$ cat config.mk
export PLATFORM = asap7
export DESIGN_NAME = reu_xfer_seq_flat
export DESIGN_NICKNAME = d
export VERILOG_FILES = /design/src/rtl/reu_xfer_seq_if.sv /design/src/rtl/reu_xfer_seq.sv /design/src/flat_wrapper.sv
export SDC_FILE = /design/constraint.sdc
export NUM_CORES = 1
export LEC_CHECK = 0
export BUFFER_PORTS_ARGS = -buffer_cell BUFx2_ASAP7_75t_R
export CORE_UTILIZATION = 48
export CORNER = BC
export CTS_BUF_LIST = BUFx2_ASAP7_75t_R
export DETAILED_ROUTE_END_ITERATION = 10
export MAX_ROUTING_LAYER = M5
export PLACE_DENSITY = 0.77
export SYNTH_ARGS = -nofsm -noshare
export SYNTH_HDL_FRONTEND = slang
export SYNTH_SLANG_ARGS = --single-unit
$ cat constraint.sdc
# times in ps, capacitances in fF
create_clock -name PHI2 -period 170 [get_ports PHI2]
set_input_delay 42.5 -clock PHI2 [delete_from_list [all_inputs] [get_ports PHI2]]
set_output_delay 42.5 -clock PHI2 [all_outputs]
set_load 2 [all_outputs]
$ cat src/rtl/reu_xfer_seq_if.sv
// Register-block and bus/SRAM pad signals of the REU DMA sequencer; master = sequencer side.
// The surrounding register block, C64 bus and SRAM pads attach through the slave modport.
interface reu_xfer_seq_if;
    logic       Execute;
    logic [1:0] XferType;
    logic       Length1;
    logic       BA;
    logic [7:0] C64DI;
    logic [7:0] RAMDI;
    logic       nDMA;
    logic       C64RnW;
    logic       C64DOE;
    logic       RAMnWE;
    logic [7:0] DO;
    logic       NextCA;
    logic       NextREUA;
    logic       XferEnd;
    logic       VerifyErr;
    logic       Busy;

    modport master (
        input  Execute, XferType, Length1, BA, C64DI, RAMDI,
        output nDMA, C64RnW, C64DOE, RAMnWE, DO, NextCA, NextREUA, XferEnd, VerifyErr, Busy
    );

    modport slave (
        output Execute, XferType, Length1, BA, C64DI, RAMDI,
        input  nDMA, C64RnW, C64DOE, RAMnWE, DO, NextCA, NextREUA, XferEnd, VerifyErr, Busy
    );
endinterface

$ cat src/rtl/reu_xfer_seq.sv
// REU DMA transfer sequencer (stash/fetch/verify, swap when REU_SWAP_EN is defined), flops on falling PHI2.
// Outputs registered: a byte step sampled at one edge shows its strobes/pulses the following cycle; BA low stalls.
module reu_xfer_seq #(
    parameter int DMA_SETUP = 1
) (
    input  logic              PHI2,
    input  logic              nReset,
    reu_xfer_seq_if.master    bus
);

    typedef enum logic [2:0] {
        ST_IDLE,
        ST_SETUP,
        ST_XFER,
        ST_SWAPWR,
        ST_DONE
    } state_t;

    localparam logic [1:0] XT_STASH  = 2'b00;
    localparam logic [1:0] XT_FETCH  = 2'b01;
    localparam logic [1:0] XT_SWAP   = 2'b10;
    localparam logic [1:0] XT_VERIFY = 2'b11;
    localparam logic [2:0] SETUP_INIT = 3'(DMA_SETUP - 1);

    state_t     state_q, state_d;
    logic [2:0] cnt_q, cnt_d;
    logic       err_q, err_d;
    logic       ndma_q, ndma_d;
    logic       rnw_q, rnw_d;
    logic       doe_q, doe_d;
    logic       nwe_q, nwe_d;
    logic [7:0] do_q, do_d;
    logic       next_q, next_d;
    logic       end_q, end_d;
    logic       verr_q, verr_d;
    logic       busy_q, busy_d;
`ifdef REU_SWAP_EN
    logic [7:0] hold_q, hold_d;
`endif

    logic mismatch;
    assign mismatch = (bus.C64DI != bus.RAMDI);

    always_comb begin
        state_d = state_q;
        cnt_d   = cnt_q;
        err_d   = err_q;
        ndma_d  = ndma_q;
        do_d    = do_q;
        rnw_d   = 1'b1;
        doe_d   = 1'b0;
        nwe_d   = 1'b1;
        next_d  = 1'b0;
        end_d   = 1'b0;
        verr_d  = 1'b0;
`ifdef REU_SWAP_EN
        hold_d  = hold_q;
`endif
        case (state_q)
            ST_IDLE: begin
                if (bus.Execute) begin
                    state_d = ST_SETUP;
                    ndma_d  = 1'b0;
                    cnt_d   = SETUP_INIT;
                    err_d   = 1'b0;
                end
            end
            ST_SETUP: begin
                if (bus.BA) begin
                    if (cnt_q == 3'd0) begin
`ifdef REU_SWAP_EN
                        state_d = ST_XFER;
`else
                        // Swap is not built: a swap request completes with no byte steps.
                        state_d = (bus.XferType == XT_SWAP) ? ST_DONE : ST_XFER;
`endif
                    end else begin
                        cnt_d = cnt_q - 3'd1;
                    end
                end
            end
            ST_XFER: begin
                if (bus.BA) begin
                    case (bus.XferType)
                        XT_STASH: begin
                            nwe_d   = 1'b0;
                            do_d    = bus.C64DI;
                            next_d  = 1'b1;
                            if (bus.Length1) state_d = ST_DONE;
                        end
                        XT_FETCH: begin
                            rnw_d   = 1'b0;
                            doe_d   = 1'b1;
                            do_d    = bus.RAMDI;
                            next_d  = 1'b1;
                            if (bus.Length1) state_d = ST_DONE;
                        end
                        XT_VERIFY: begin
                            next_d  = 1'b1;
                            err_d   = mismatch;
                            if (bus.Length1 || mismatch) state_d = ST_DONE;
                        end
                        XT_SWAP: begin
`ifdef REU_SWAP_EN
                            // SRAM was read this edge, so its write of the C64 byte can go out now.
                            nwe_d   = 1'b0;
                            do_d    = bus.C64DI;
                            hold_d  = bus.RAMDI;
                            state_d = ST_SWAPWR;
`else
                            state_d = ST_DONE;
`endif
                        end
                    endcase
                end
            end
`ifdef REU_SWAP_EN
            ST_SWAPWR: begin
                if (bus.BA) begin
                    rnw_d   = 1'b0;
                    doe_d   = 1'b1;
                    do_d    = hold_q;
                    next_d  = 1'b1;
                    state_d = bus.Length1 ? ST_DONE : ST_XFER;
                end
            end
`endif
            ST_DONE: begin
                ndma_d  = 1'b1;
                verr_d  = err_q;
                end_d   = ~err_q;
                err_d   = 1'b0;
                state_d = ST_IDLE;
            end
            default: begin
                state_d = ST_IDLE;
                ndma_d  = 1'b1;
            end
        endcase
        busy_d = (state_d != ST_IDLE);
    end

    always_ff @(negedge PHI2) begin
        if (!nReset) begin
            state_q <= ST_IDLE;
            cnt_q   <= 3'd0;
            err_q   <= 1'b0;
            ndma_q  <= 1'b1;
            rnw_q   <= 1'b1;
            doe_q   <= 1'b0;
            nwe_q   <= 1'b1;
            do_q    <= 8'h00;
            next_q  <= 1'b0;
            end_q   <= 1'b0;
            verr_q  <= 1'b0;
            busy_q  <= 1'b0;
`ifdef REU_SWAP_EN
            hold_q  <= 8'h00;
`endif
        end else begin
            state_q <= state_d;
            cnt_q   <= cnt_d;
            err_q   <= err_d;
            ndma_q  <= ndma_d;
            rnw_q   <= rnw_d;
            doe_q   <= doe_d;
            nwe_q   <= nwe_d;
            do_q    <= do_d;
            next_q  <= next_d;
            end_q   <= end_d;
            verr_q  <= verr_d;
            busy_q  <= busy_d;
`ifdef REU_SWAP_EN
            hold_q  <= hold_d;
`endif
        end
    end

    assign bus.nDMA      = ndma_q;
    assign bus.C64RnW    = rnw_q;
    assign bus.C64DOE    = doe_q;
    assign bus.RAMnWE    = nwe_q;
    assign bus.DO        = do_q;
    assign bus.NextCA    = next_q;
    assign bus.NextREUA  = next_q;
    assign bus.XferEnd   = end_q;
    assign bus.VerifyErr = verr_q;
    assign bus.Busy      = busy_q;

endmodule
$ cat src/flat_wrapper.sv
// flat-port wrapper written by rule: the top's interface ports become plain ports
module reu_xfer_seq_flat 
#(
    parameter int DMA_SETUP = 1
)
  (PHI2, nReset, bus_Execute, bus_XferType, bus_Length1, bus_BA, bus_C64DI, bus_RAMDI, bus_nDMA, bus_C64RnW, bus_C64DOE, bus_RAMnWE, bus_DO, bus_NextCA, bus_NextREUA, bus_XferEnd, bus_VerifyErr, bus_Busy);
  reu_xfer_seq_if bus_i ();
  input  logic PHI2;
  input  logic nReset;
  input wire logic [$bits(bus_i.Execute)-1:0] bus_Execute;
  input wire logic [$bits(bus_i.XferType)-1:0] bus_XferType;
  input wire logic [$bits(bus_i.Length1)-1:0] bus_Length1;
  input wire logic [$bits(bus_i.BA)-1:0] bus_BA;
  input wire logic [$bits(bus_i.C64DI)-1:0] bus_C64DI;
  input wire logic [$bits(bus_i.RAMDI)-1:0] bus_RAMDI;
  output wire logic [$bits(bus_i.nDMA)-1:0] bus_nDMA;
  output wire logic [$bits(bus_i.C64RnW)-1:0] bus_C64RnW;
  output wire logic [$bits(bus_i.C64DOE)-1:0] bus_C64DOE;
  output wire logic [$bits(bus_i.RAMnWE)-1:0] bus_RAMnWE;
  output wire logic [$bits(bus_i.DO)-1:0] bus_DO;
  output wire logic [$bits(bus_i.NextCA)-1:0] bus_NextCA;
  output wire logic [$bits(bus_i.NextREUA)-1:0] bus_NextREUA;
  output wire logic [$bits(bus_i.XferEnd)-1:0] bus_XferEnd;
  output wire logic [$bits(bus_i.VerifyErr)-1:0] bus_VerifyErr;
  output wire logic [$bits(bus_i.Busy)-1:0] bus_Busy;
  assign bus_i.Execute = bus_Execute;
  assign bus_i.XferType = bus_XferType;
  assign bus_i.Length1 = bus_Length1;
  assign bus_i.BA = bus_BA;
  assign bus_i.C64DI = bus_C64DI;
  assign bus_i.RAMDI = bus_RAMDI;
  assign bus_nDMA = bus_i.nDMA;
  assign bus_C64RnW = bus_i.C64RnW;
  assign bus_C64DOE = bus_i.C64DOE;
  assign bus_RAMnWE = bus_i.RAMnWE;
  assign bus_DO = bus_i.DO;
  assign bus_NextCA = bus_i.NextCA;
  assign bus_NextREUA = bus_i.NextREUA;
  assign bus_XferEnd = bus_i.XferEnd;
  assign bus_VerifyErr = bus_i.VerifyErr;
  assign bus_Busy = bus_i.Busy;
  reu_xfer_seq #(.DMA_SETUP(DMA_SETUP)) u_core (.PHI2(PHI2), .nReset(nReset), .bus(bus_i));
endmodule
==> out/qor.yml, run 1 <==
outcome:
  status: "finished with violations"
  violations: "setup timing"
placement:
  dp_cells: 259
  globalplace.congestion: 0.569
  portBuffers: 39
  hpwl_um: 317
clock_tree:
  cts-root-buf: "BUFx2"
  cts_max_level: 1
  cts_buffers: 3
  clk_latency_ps: 38
  cts_tree: "built"
  clk_pin_slew_worst_paths_ps: 28
  clock_sinks: 23
  cts.path.max_buffers: 2
synthesis:
  synth_fp_nets: 177
  syn_area_um2: 18.9
  synth_ff_type: "DFFLQNx1"
  synth_top_area_share_pct: 35.4
  ys_seq_area_share_pct: 35.4
  syn_inst: 154
  synthTopCellsByArea: "DFFLQNx1, AND3x1, XNOR2x2, NAND2x1, OA211x2"
  synth.distinct_cells: 28
  async_flop_share_pct: 0
  synth_most_common_cell: "INVx1"
  synth_warnings: 1
  yosys-top-cells-count: "INVx1, DFFLQNx1, AND3x1"
  synth_seq_cells: 23
  avgSynthCellArea_um2: 0.123
  synth_top_cell_by_area: "DFFLQNx1"
timing:
  final_max_slew_viol_count: 0
  setup_viol_count_final: 32
  tightest_slew_ps: 33.2
  finalHoldViolations: 0
  rsz0062_at_grt: "yes"
  slew_headroom_pct: 89.6
  fin_tns_setup_ps: -1300
  layout_setup_ws_ps: -66.3
  clock_skew_ps: 3.31
setup_path:
  r2r_setup_slack_ps: -9
  slowest_stage: "DFFLQNx1"
  required_ps: 128
  crit_path_end_kind: "output pin"
  critical-path-top-delay-family: "flip-flops"
  r2r_end: "u_core.bus.DO[6]$_SDFFE_NN0P_"
  worst-endpoint-arrival_ps: 194
  critPathLaunchType: "register"
  critical_path_class: "register to output pin"
  worstPathCellList: "INVx1 > BUFx3"
  path_buf_inv: 2
  r2r-start: "u_core.state_q[2]$_SDFF_NN0_"
  critical_path.startpoint: "u_core.bus.DO[2]$_SDFFE_NN0P_"
  r2r_cells: 6
  cpPeakStageDelay_ps: 47
  critPathMaxFanout: 2
job:
  timing.max_cap.violations: 0
global_routing:
  grt_max_degree: 15
  grt_pass1_wl_um: 656
  grt_use_total_pct: 9.84
  first_global_vias: 1638
  grt-ovfl-total: 0
final_layout:
  final_core_util_pct: 76.4
  drive_gt1_share_pct: 54.7
  finalNetCount: 249
  syn2layout_area_growth_pct: 48.7
  fin_cells: 269
  insertedDiodeCount: 0
die:
  io_pins: 40
  die_y_um: 8.28
  start_util_pct: 51.3
  fp.coreArea_um2: 36.9
  dieArea_um2: 68.6
  rows: 22
  die_w_um: 8.28
route:
  drc: 0
  final_antenna_net_count: 0
  drt_iter0_markers: 20
  wire_per_inst_um: 1.49
  vias: 1606
  vias_per_cell: 5.97
  dr.pass1.iters: 4
  wirelength_um: 401
pwr:
  ir_worst_vdd_mv: 5.69
  cellLeakagePower_nw: 22.2
  p_per_area_mw_per_mm2: 15200
worst_hold_path:
  hold_end: "u_core.err_q$_SDFFE_NN0P_"
  min_from: "u_core.err_q$_SDFFE_NN0P_"
  holdCritPathClass: "register to register"
  hold_depth: 2
-- per-layer routing --
metal,global-route usage (%),vias up,wire (µm)
M1,-,662,-
M2,13.8,808,133
M3,16.9,107,204
M4,1.89,29,32
M5,4.03,0,30
M6,-,0,0
M7,-,-,0
-- how the worst max path moves through the flow --
stage,to,cells past startpoint
after floorplan,u_core.bus.Busy$_SDFF_NN0_,5
after global placement,u_core.bus.Busy$_SDFF_NN0_,6
after detailed placement,u_core.bus.Busy$_SDFF_NN0_,6
after CTS,bus_DO[2],2
after global routing,bus_DO[2],2
final,bus_DO[2],2
-- sequential cells by signal, indices dropped and copies added (netlist names) --
signal                count
u_core.bus.C64RnW         1
u_core.bus.NextCA         1
u_core.bus.XferEnd        1
u_core.bus.nDMA           1
u_core.err_q              1
u_core.bus.Busy           1
u_core.bus.VerifyErr      1
u_core.bus.RAMnWE         1
u_core.cnt_q              3
u_core.bus.DO             8
u_core.bus.C64DOE         1
u_core.state_q            3
-- cell usage in the layout (no fill, tap or decap) --
| master | instances |
|---|---|
| OA211x2 | 10 |
| INVx2 | 2 |
| AND3x1 | 15 |
| AND2x2 | 3 |
| OR2x4 | 1 |
| BUFx2 | 6 |
| OA221x2 | 1 |
| AOI211x1 | 1 |
| AO21x1 | 9 |
| OR3x1 | 4 |
| AND4x1 | 5 |
| OA21x2 | 6 |
| AND5x1 | 2 |
| XNOR2x2 | 8 |
| NAND2x2 | 2 |
| BUFx6f | 13 |
| BUFx4f | 3 |
| AO221x1 | 1 |
| NAND2x1 | 12 |
| AO21x2 | 1 |
| INVx4 | 1 |
| AOI21x1 | 1 |
| NOR2x1 | 2 |
| AO33x2 | 1 |
| BUFx12f | 4 |
| AO32x1 | 3 |
| INVx1 | 23 |
| DFFLQNx1 | 23 |
| OR3x2 | 2 |
| AND2x4 | 3 |
| NAND3x1 | 1 |
| BUFx3 | 54 |
| INVx8 | 2 |
-- through the flow --
stage | area (µm²) | total power (W) | setup slack [ps] | hold WS, ps
after floorplan | 19.7 | 0.000285 | -72.8 | 45.2
after global placement | 25.4 | 0.000318 | -91.1 | 53.6
after detailed placement | 25.4 | 0.000319 | -92.3 | 56.8
after CTS | 27.7 | 0.000425 | -65.1 | 53.8
after global routing | 28.2 | 0.000440 | -69.7 | 56.7
final | 28.2 | 0.000429 | -66.3 | 54.9
-- area by class of cell --
type,count,area [µm²]
flip-flops and latches,23,6.71
multi-input cells,94,10.2
repair buffers,77,8.24
fillers,176,8.72
clock buffers,3,0.219
clock inverters,1,0.0875
well taps,44,1.28
inverters,27,1.41
-- cell families (layout without fill, tap and decap cells) --
kind of cell | Yosys count | count (layout) | share of synthesized area [%]
compound gates | 34 | 34 | 20.2
xor+xnor | 8 | 8 | 6.77
buf+inv | 37 | 108 | 11.7
flops | 23 | 23 | 35.4
simple gates | 52 | 52 | 25.9
-- what timing repair did --
item	4_1_cts	5_1_grt
hold buffers	0	0
hold endpoints to repair	0	0
setup endpoints to repair	35	32
gates cloned	2	0
resized for setup	68	5
setup buffers	2	2
pin swaps	22	12
-- report_power, final --
group	total, W	internal [W]	leakage, nW	switching, W
clock	0.0000987	0.0000283	0.196	0.0000703
sequential	0.000210	0.000207	3.68	0.00000291
combinational	0.000120	0.0000755	18.3	0.0000448
total	0.000429	0.000311	22.2	0.000118
-- worst register-to-register path: cells and delay by family, from the launching register on --
kind            cells  stage delay (ps)
simple gates        2               54
buf+inv             3               41
flops               1               53
compound gates      1               22
No activity file was read; power rests on OpenSTA's default activity.
==> inputs of run 2 (changes only) <==
--- a/config.mk
+++ b/config.mk
@@ -5,7 +5,8 @@
 export SDC_FILE = /design/constraint.sdc
 export NUM_CORES = 1
 export LEC_CHECK = 0
-export BUFFER_PORTS_ARGS = -buffer_cell BUFx2_ASAP7_75t_R
+export BUFFER_PORTS_ARGS = -buffer_cell BUFx4_ASAP7_75t_R
+export CAP_MARGIN = 15
 export CORE_UTILIZATION = 48
 export CORNER = BC
 export CTS_BUF_LIST = BUFx2_ASAP7_75t_R
==> run 2 against run 1 <==
Net effect:
- the run still ends with setup timing unresolved
- setup slack better by 1.1 ps
- clock power fell by 2%
- global-route usage rose by 0.64 points
- core utilization grew 1.6 points
- clock skew decreased by 0.92 ps
- flip-flop and latch count unchanged
- critical path depth is the same
- sequential share of layout area is 0.49 points lower
- power up 0.41%
- count of clock-buffer cells in the layout grew 1
- largest power group unchanged
==> out/qor.yml, run 2 (synthesis gave the netlist of run 1 again) <==
final_layout:
  drive_gt1_share_pct: 53.8  # -0.86 points
  largest_reg_flops: 8  # unchanged
  layout_commonest_cell: "BUFx3"
  syn2layout_area_growth_pct: 51.9
  insertedDiodeCount: 0  # unchanged
  finalNetCount: 247  # -0.80%
  fin_cells: 267  # -0.74%
  layout_common_cells: "BUFx3, INVx1, DFFLQNx1, BUFx4f, BUFx6f"
  nFillCells: 167  # -5.1%
route:
  vias_per_cell: 5.92  # -0.88%
  dr.pass1.iters: 2  # -2
  wirelength_um: 420  # +4.7%
  wire_per_inst_um: 1.57  # +5.5%
  final_antenna_net_count: 0  # unchanged
  vias: 1580  # -1.6%
  drt_iter0_markers: 23  # +15%
  drc: 0  # unchanged
timing:
  layout_setup_ws_ps: -65.2  # +1.06 ps
  finalHoldViolations: 0  # unchanged
  rsz0062_at_grt: "yes"
  slew_headroom_pct: 89.3  # -0.29 points
  final_max_slew_viol_count: 0  # unchanged
  clock_skew_ps: 2.39  # -0.915 ps
  fin_tns_setup_ps: -1339  # -38.7 ps
  tightest_slew_ps: 34.1  # +0.939 ps
  hold_ws_ps: 54.5  # -0.378 ps
  setup_viol_count_final: 32  # unchanged
pwr:
  p_per_area_mw_per_mm2: 15000  # -1.7%
  ir_worst_vdd_mv: 5.14  # -9.6%
  internal_power_w: 0.000318  # +2.1%
  cellLeakagePower_nw: 22.7  # +2.1%
  p_sw_share_pct: 26.3  # -1.2 points
  p_clk_share_pct: 22.4  # -0.6 points
  comb_power_share_pct: 28.8  # +0.8 points
  power_switching_w: 0.000113  # -4.1%
  p_seq_share_pct: 48.8  # -0.2 points
  finalPower_w: 0.000431  # +0.41%
worst_hold_path:
  hold_depth: 2  # unchanged
  min_from: "u_core.cnt_q[2]$_SDFFE_NN0P_"
  hold_end: "u_core.cnt_q[2]$_SDFFE_NN0P_"
  holdCritPathClass: "register to register"
die:
  rows: 22  # unchanged
  start_util_pct: 51.3  # unchanged
  die_w_um: 8.28  # unchanged
  io_pins: 40  # unchanged
  fp.coreArea_um2: 36.9  # unchanged
  die_y_um: 8.28  # unchanged
  dieArea_um2: 68.6  # unchanged
setup_path:
  crit_path_end_kind: "output pin"
  r2r_end: "u_core.bus.DO[6]$_SDFFE_NN0P_"
  r2r_setup_slack_ps: -12  # -3 ps
  worstPathCellList: "INVx1 > BUFx4f"
  critPathLaunchType: "register"
  path_buf_inv: 2  # unchanged
  r2r_cells: 6  # unchanged
  critical_path_class: "register to output pin"
  critPathMaxFanout: 2  # unchanged
  required_ps: 128  # about the same
  r2r-start: "u_core.state_q[2]$_SDFF_NN0_"
  worst-endpoint-arrival_ps: 193  # about the same
  slowest_stage: "DFFLQNx1"
  critical-path-top-delay-family: "flip-flops"
  cpPeakStageDelay_ps: 46  # about the same
clock_tree:
  cts_tree: "built"
  cts_buffers: 3  # unchanged
  cts-root-buf: "BUFx2"
  cts.path.max_buffers: 2  # unchanged
  hold_buffers: 0  # unchanged
  clk_latency_ps: 36  # about the same
  clock_sinks: 23  # unchanged
  cts_max_level: 1  # unchanged
  clk_pin_slew_worst_paths_ps: 26  # -2 ps
global_routing:
  grt-ovfl-total: 0  # unchanged
  grt_pass1_wl_um: 695  # +5.9%
  grt_max_degree: 13  # -2
  first_global_vias: 1607  # -1.9%
  grt_use_total_pct: 10.5  # +0.64 points
placement:
  globalplace.congestion: 0.548  # -3.6%
  dp_cells: 257  # -0.77%
  portBuffers: 39  # unchanged
  hpwl_um: 319  # +0.69%
outcome:
  violations: "setup timing"
  status: "finished with violations"
job:
  timing.max_cap.violations: 0  # unchanged
==> run 2: routing by layer <==
layer | vias up | track usage, % | routed length [µm]
M1 | 658 | - | -
M4 | 32 | 2.62 | 31
M6 | 0 | - | 0
M5 | 0 | 3.32 | 25
M3 | 86 | 18.2 | 222
M7 | - | - | 0
M2 | 804 | 14.7 | 139
==> run 2: through the flow <==
stage | worst slack (ps) | cell area (µm²) | util, %
floorplan | -72.8 | 19.7 | -
global placement | -95.9 | 26.3 | 71.4
detailed placement | -96.2 | 26.3 | 71.4
CTS | -64.6 | 28.6 | 77.6
global route | -69.6 | 28.8 | 78.0
finish | -65.2 | 28.8 | 78.0
==> run 2: repair_timing <==
action                     in CTS  in global routing
cloned                          3                  0
setup endpoints to repair      35                 32
gates resized for setup        60                  2
hold endpoints to repair        0                  0
setup buffers                   2                  1
pin swaps                      25                 13
==> run 2: worst max-delay path by stage <==
stage | cells after the start | startpoint | end | slack (ps)
after floorplan | 5 | bus_RAMDI[2] | u_core.bus.Busy$_SDFF_NN0_ | -73
after global placement | 6 | bus_RAMDI[5] | u_core.bus.Busy$_SDFF_NN0_ | -96
after detailed placement | 6 | bus_RAMDI[0] | u_core.bus.Busy$_SDFF_NN0_ | -96
after CTS | 2 | u_core.bus.DO[7]$_SDFFE_NN0P_ | bus_DO[7] | -65
after global routing | 2 | u_core.bus.DO[5]$_SDFFE_NN0P_ | bus_DO[5] | -70
final | 2 | u_core.bus.DO[1]$_SDFFE_NN0P_ | bus_DO[1] | -65
==> run 2: area by class of cell <==
type | instances | area (µm²) | area share (%)
clock buffers | 4 | 0.292 | 1.01
repair buffers | 75 | 8.86 | 30.8
flip-flops and latches | 23 | 6.71 | 23.3
inverters | 27 | 1.41 | 4.92
well taps | 44 | 1.28 | 4.46
multi-input cells | 94 | 10.2 | 35.5
==> run 2: worst register-to-register path, delay by kind of cell (launching register included) <==
family,cells,stage delay (ps)
buf+inv,3,47
compound gates,1,24
flops,1,52
simple gates,2,52
==> run 2: power groups by stage <==
stage,logic (W),clock network [W],registers [W]
floorplan,0.0000684,0,0.000216
global placement,0.000106,0,0.000217
detailed placement,0.000108,0,0.000217
CTS,0.000122,0.0000951,0.000210
global route,0.000128,0.000102,0.000211
finish,0.000124,0.0000967,0.000210
==> inputs of run 3 (changes only) <==
--- a/config.mk
+++ b/config.mk
@@ -13,6 +13,7 @@
 export DETAILED_ROUTE_END_ITERATION = 10
 export MAX_ROUTING_LAYER = M5
 export PLACE_DENSITY = 0.77
+export RECOVER_POWER = 100
 export SYNTH_ARGS = -nofsm -noshare
 export SYNTH_HDL_FRONTEND = slang
 export SYNTH_SLANG_ARGS = --single-unit
==> run 3 against run 2 <==
Net effect:
- the run still ends with setup timing unresolved
- die area did not move
- wire length is the same
- count of clock-buffer cells in the layout did not move
- via count grew 0.44%
- non-clock buffer count is the same
- global-route usage unchanged
==> out/qor.yml, run 3 (synthesis gave the netlist of run 1 again) <==
final_layout:
  layout_commonest_cell: "BUFx3"
  layout_common_cells: "BUFx3, INVx1, DFFLQNx1, BUFx4f, BUFx6f"
  largest_reg_flops: 8  # unchanged
  seq_area_um2: 6.71  # unchanged
  multi_input_area_um2: 10.2  # unchanged
  finalNetCount: 247  # unchanged
  insertedDiodeCount: 0  # unchanged
  fin_cells: 267  # unchanged
  drive_gt1_share_pct: 53.8  # unchanged
  syn2layout_area_growth_pct: 51.8  # about the same
  nFillCells: 168  # +0.60%
setup_path:
  worst-endpoint-arrival_ps: 193  # about the same
  path_buf_inv: 2  # unchanged
  crit_path_end_kind: "output pin"
  r2r-start: "u_core.state_q[2]$_SDFF_NN0_"
  cpPeakStageDelay_ps: 46  # about the same
  required_ps: 128  # about the same
  slowest_stage: "DFFLQNx1"
  critical-path-top-delay-family: "flip-flops"
  r2r_cells: 6  # unchanged
  critical_path_class: "register to output pin"
  r2r_setup_slack_ps: -12  # about the same
  critPathMaxFanout: 2  # unchanged
  critPathLaunchType: "register"
  r2r_end: "u_core.bus.DO[6]$_SDFFE_NN0P_"
  worstPathCellList: "INVx1 > BUFx4f"
placement:
  hpwl_um: 319  # unchanged
  dp_cells: 257  # unchanged
  portBuffers: 39  # unchanged
  dp_worst_setup_slack_ps: -96.2  # unchanged
  globalplace.congestion: 0.548  # unchanged
worst_hold_path:
  hold_end: "u_core.cnt_q[2]$_SDFFE_NN0P_"
  min_from: "u_core.cnt_q[2]$_SDFFE_NN0P_"
  hold_depth: 2  # unchanged
  holdCritPathClass: "register to register"
pwr:
  cellLeakagePower_nw: 22.6  # about the same
  p_per_area_mw_per_mm2: 15000  # about the same
  p_clk_share_pct: 22.4  # about the same
  p_sw_share_pct: 26.3  # about the same
  power_switching_w: 0.000113  # about the same
  ir_worst_vdd_mv: 5.14  # about the same
  comb_power_share_pct: 28.7  # about the same
  p_seq_share_pct: 48.8  # about the same
  internal_power_w: 0.000318  # about the same
route:
  vias_per_cell: 5.94  # +0.44%
  route.m3.wl_um: 223  # +0.45%
  vias: 1587  # +0.44%
  wl_m4_um: 31  # unchanged
  final_antenna_net_count: 0  # unchanged
  drt_iter0_markers: 19  # -17%
  wirelength_um: 420  # unchanged
  m2_length_um: 139  # unchanged
  dr.pass1.iters: 2  # unchanged
  drc: 0  # unchanged
  wire_per_inst_um: 1.57  # unchanged
clock_tree:
  clk_latency_ps: 36  # about the same
  cts.path.max_buffers: 2  # unchanged
  cts_max_level: 1  # unchanged
  cts-root-buf: "BUFx2"
  cts_buffers: 3  # unchanged
  clk_pin_slew_worst_paths_ps: 26  # about the same
  clock_sinks: 23  # unchanged
  hold_buffers: 0  # unchanged
  cts_tree: "built"
die:
  die_w_um: 8.28  # unchanged
  die_y_um: 8.28  # unchanged
  dieArea_um2: 68.6  # unchanged
  start_util_pct: 51.3  # unchanged
  rows: 22  # unchanged
  io_pins: 40  # unchanged
  fp.coreArea_um2: 36.9  # unchanged
timing:
  rsz0062_at_grt: "yes"
  finalHoldViolations: 0  # unchanged
  final_max_slew_viol_count: 0  # unchanged
  setup_viol_count_final: 32  # unchanged
  tightest_slew_ps: 34.1  # unchanged
  clock_skew_ps: 2.39  # unchanged
  slew_headroom_pct: 89.3  # unchanged
  hold_ws_ps: 54.5  # unchanged
  layout_setup_ws_ps: -65.2  # unchanged
global_routing:
  first_global_vias: 1607  # unchanged
  grt_use_total_pct: 10.5  # unchanged
  grt_max_degree: 13  # unchanged
  grt-ovfl-total: 0  # unchanged
  grt_pass1_wl_um: 695  # unchanged
outcome:
  status: "finished with violations"
  violations: "setup timing"
job:
  timing.max_cap.violations: 0  # unchanged
-- run 3: worst min-delay path, cell delays in order (launching register included) --
cell and delay [ps]:
DFFLQNx1 43, BUFx3 16, AOI211x1 7
-- run 3: final cells by class --
class,instances,share of cell area (%)
multi-input combinational,94,35.5
tap,44,4.46
sequential,23,23.3
timing repair buffer,75,30.8
inverter,27,4.92
clock buffer,4,1.01
-- run 3: power groups by stage --
stage	combinational [W]	sequential (W)	clock, W
finish	0.000124	0.000210	0.0000967
global route	0.000128	0.000211	0.000102
CTS	0.000122	0.000210	0.0000951
detailed placement	0.000108	0.000217	0
global placement	0.000106	0.000217	0
floorplan	0.0000684	0.000216	0
-- run 3: metrics by stage --
step / util (%) / instance area (µm²) / TNS [ps] / total power [W]
2_1_floorplan: - / 19.7 / -853 / 0.000285
4_1_cts: 77.6 / 28.6 / -1335 / 0.000427
5_1_grt: 77.9 / 28.8 / -1408 / 0.000440
6_report: 77.9 / 28.8 / -1339 / 0.000431
3_3_place_gp: 71.4 / 26.3 / -1634 / 0.000324
3_5_place_dp: 71.4 / 26.3 / -1660 / 0.000325
-- run 3: per-layer routing --
metal | up-vias | part of all wire, % | GRT usage [%]
M1 | 658 | - | -
M2 | 809 | 33 | 14.7
M3 | 88 | 53 | 18.2
M4 | 32 | 7.4 | 2.62
M5 | 0 | 6.0 | 3.32
M6 | 0 | 0 | -
M7 | - | 0 | -
-- run 3: worst max-delay path by stage --
stage                     slack [ps]                          start                          to  depth (start not counted)
after global placement           -96                   bus_RAMDI[5]  u_core.bus.Busy$_SDFF_NN0_                          6
after detailed placement         -96                   bus_RAMDI[0]  u_core.bus.Busy$_SDFF_NN0_                          6
final                            -65  u_core.bus.DO[1]$_SDFFE_NN0P_                   bus_DO[1]                          2
after floorplan                  -73                   bus_RAMDI[2]  u_core.bus.Busy$_SDFF_NN0_                          5
after CTS                        -65  u_core.bus.DO[7]$_SDFFE_NN0P_                   bus_DO[7]                          2
after global routing             -70  u_core.bus.DO[5]$_SDFFE_NN0P_                   bus_DO[5]                          2
-- run 3: repair_timing --
| action | CTS | global route |
|---|---|---|
| cloned | 3 | 0 |
| pin swaps | 25 | 13 |
| setup buffers | 2 | 1 |
| hold endpoints to repair | 0 | 0 |
| resized for setup | 60 | 2 |
| endpoints found under the setup margin | 35 | 32 |
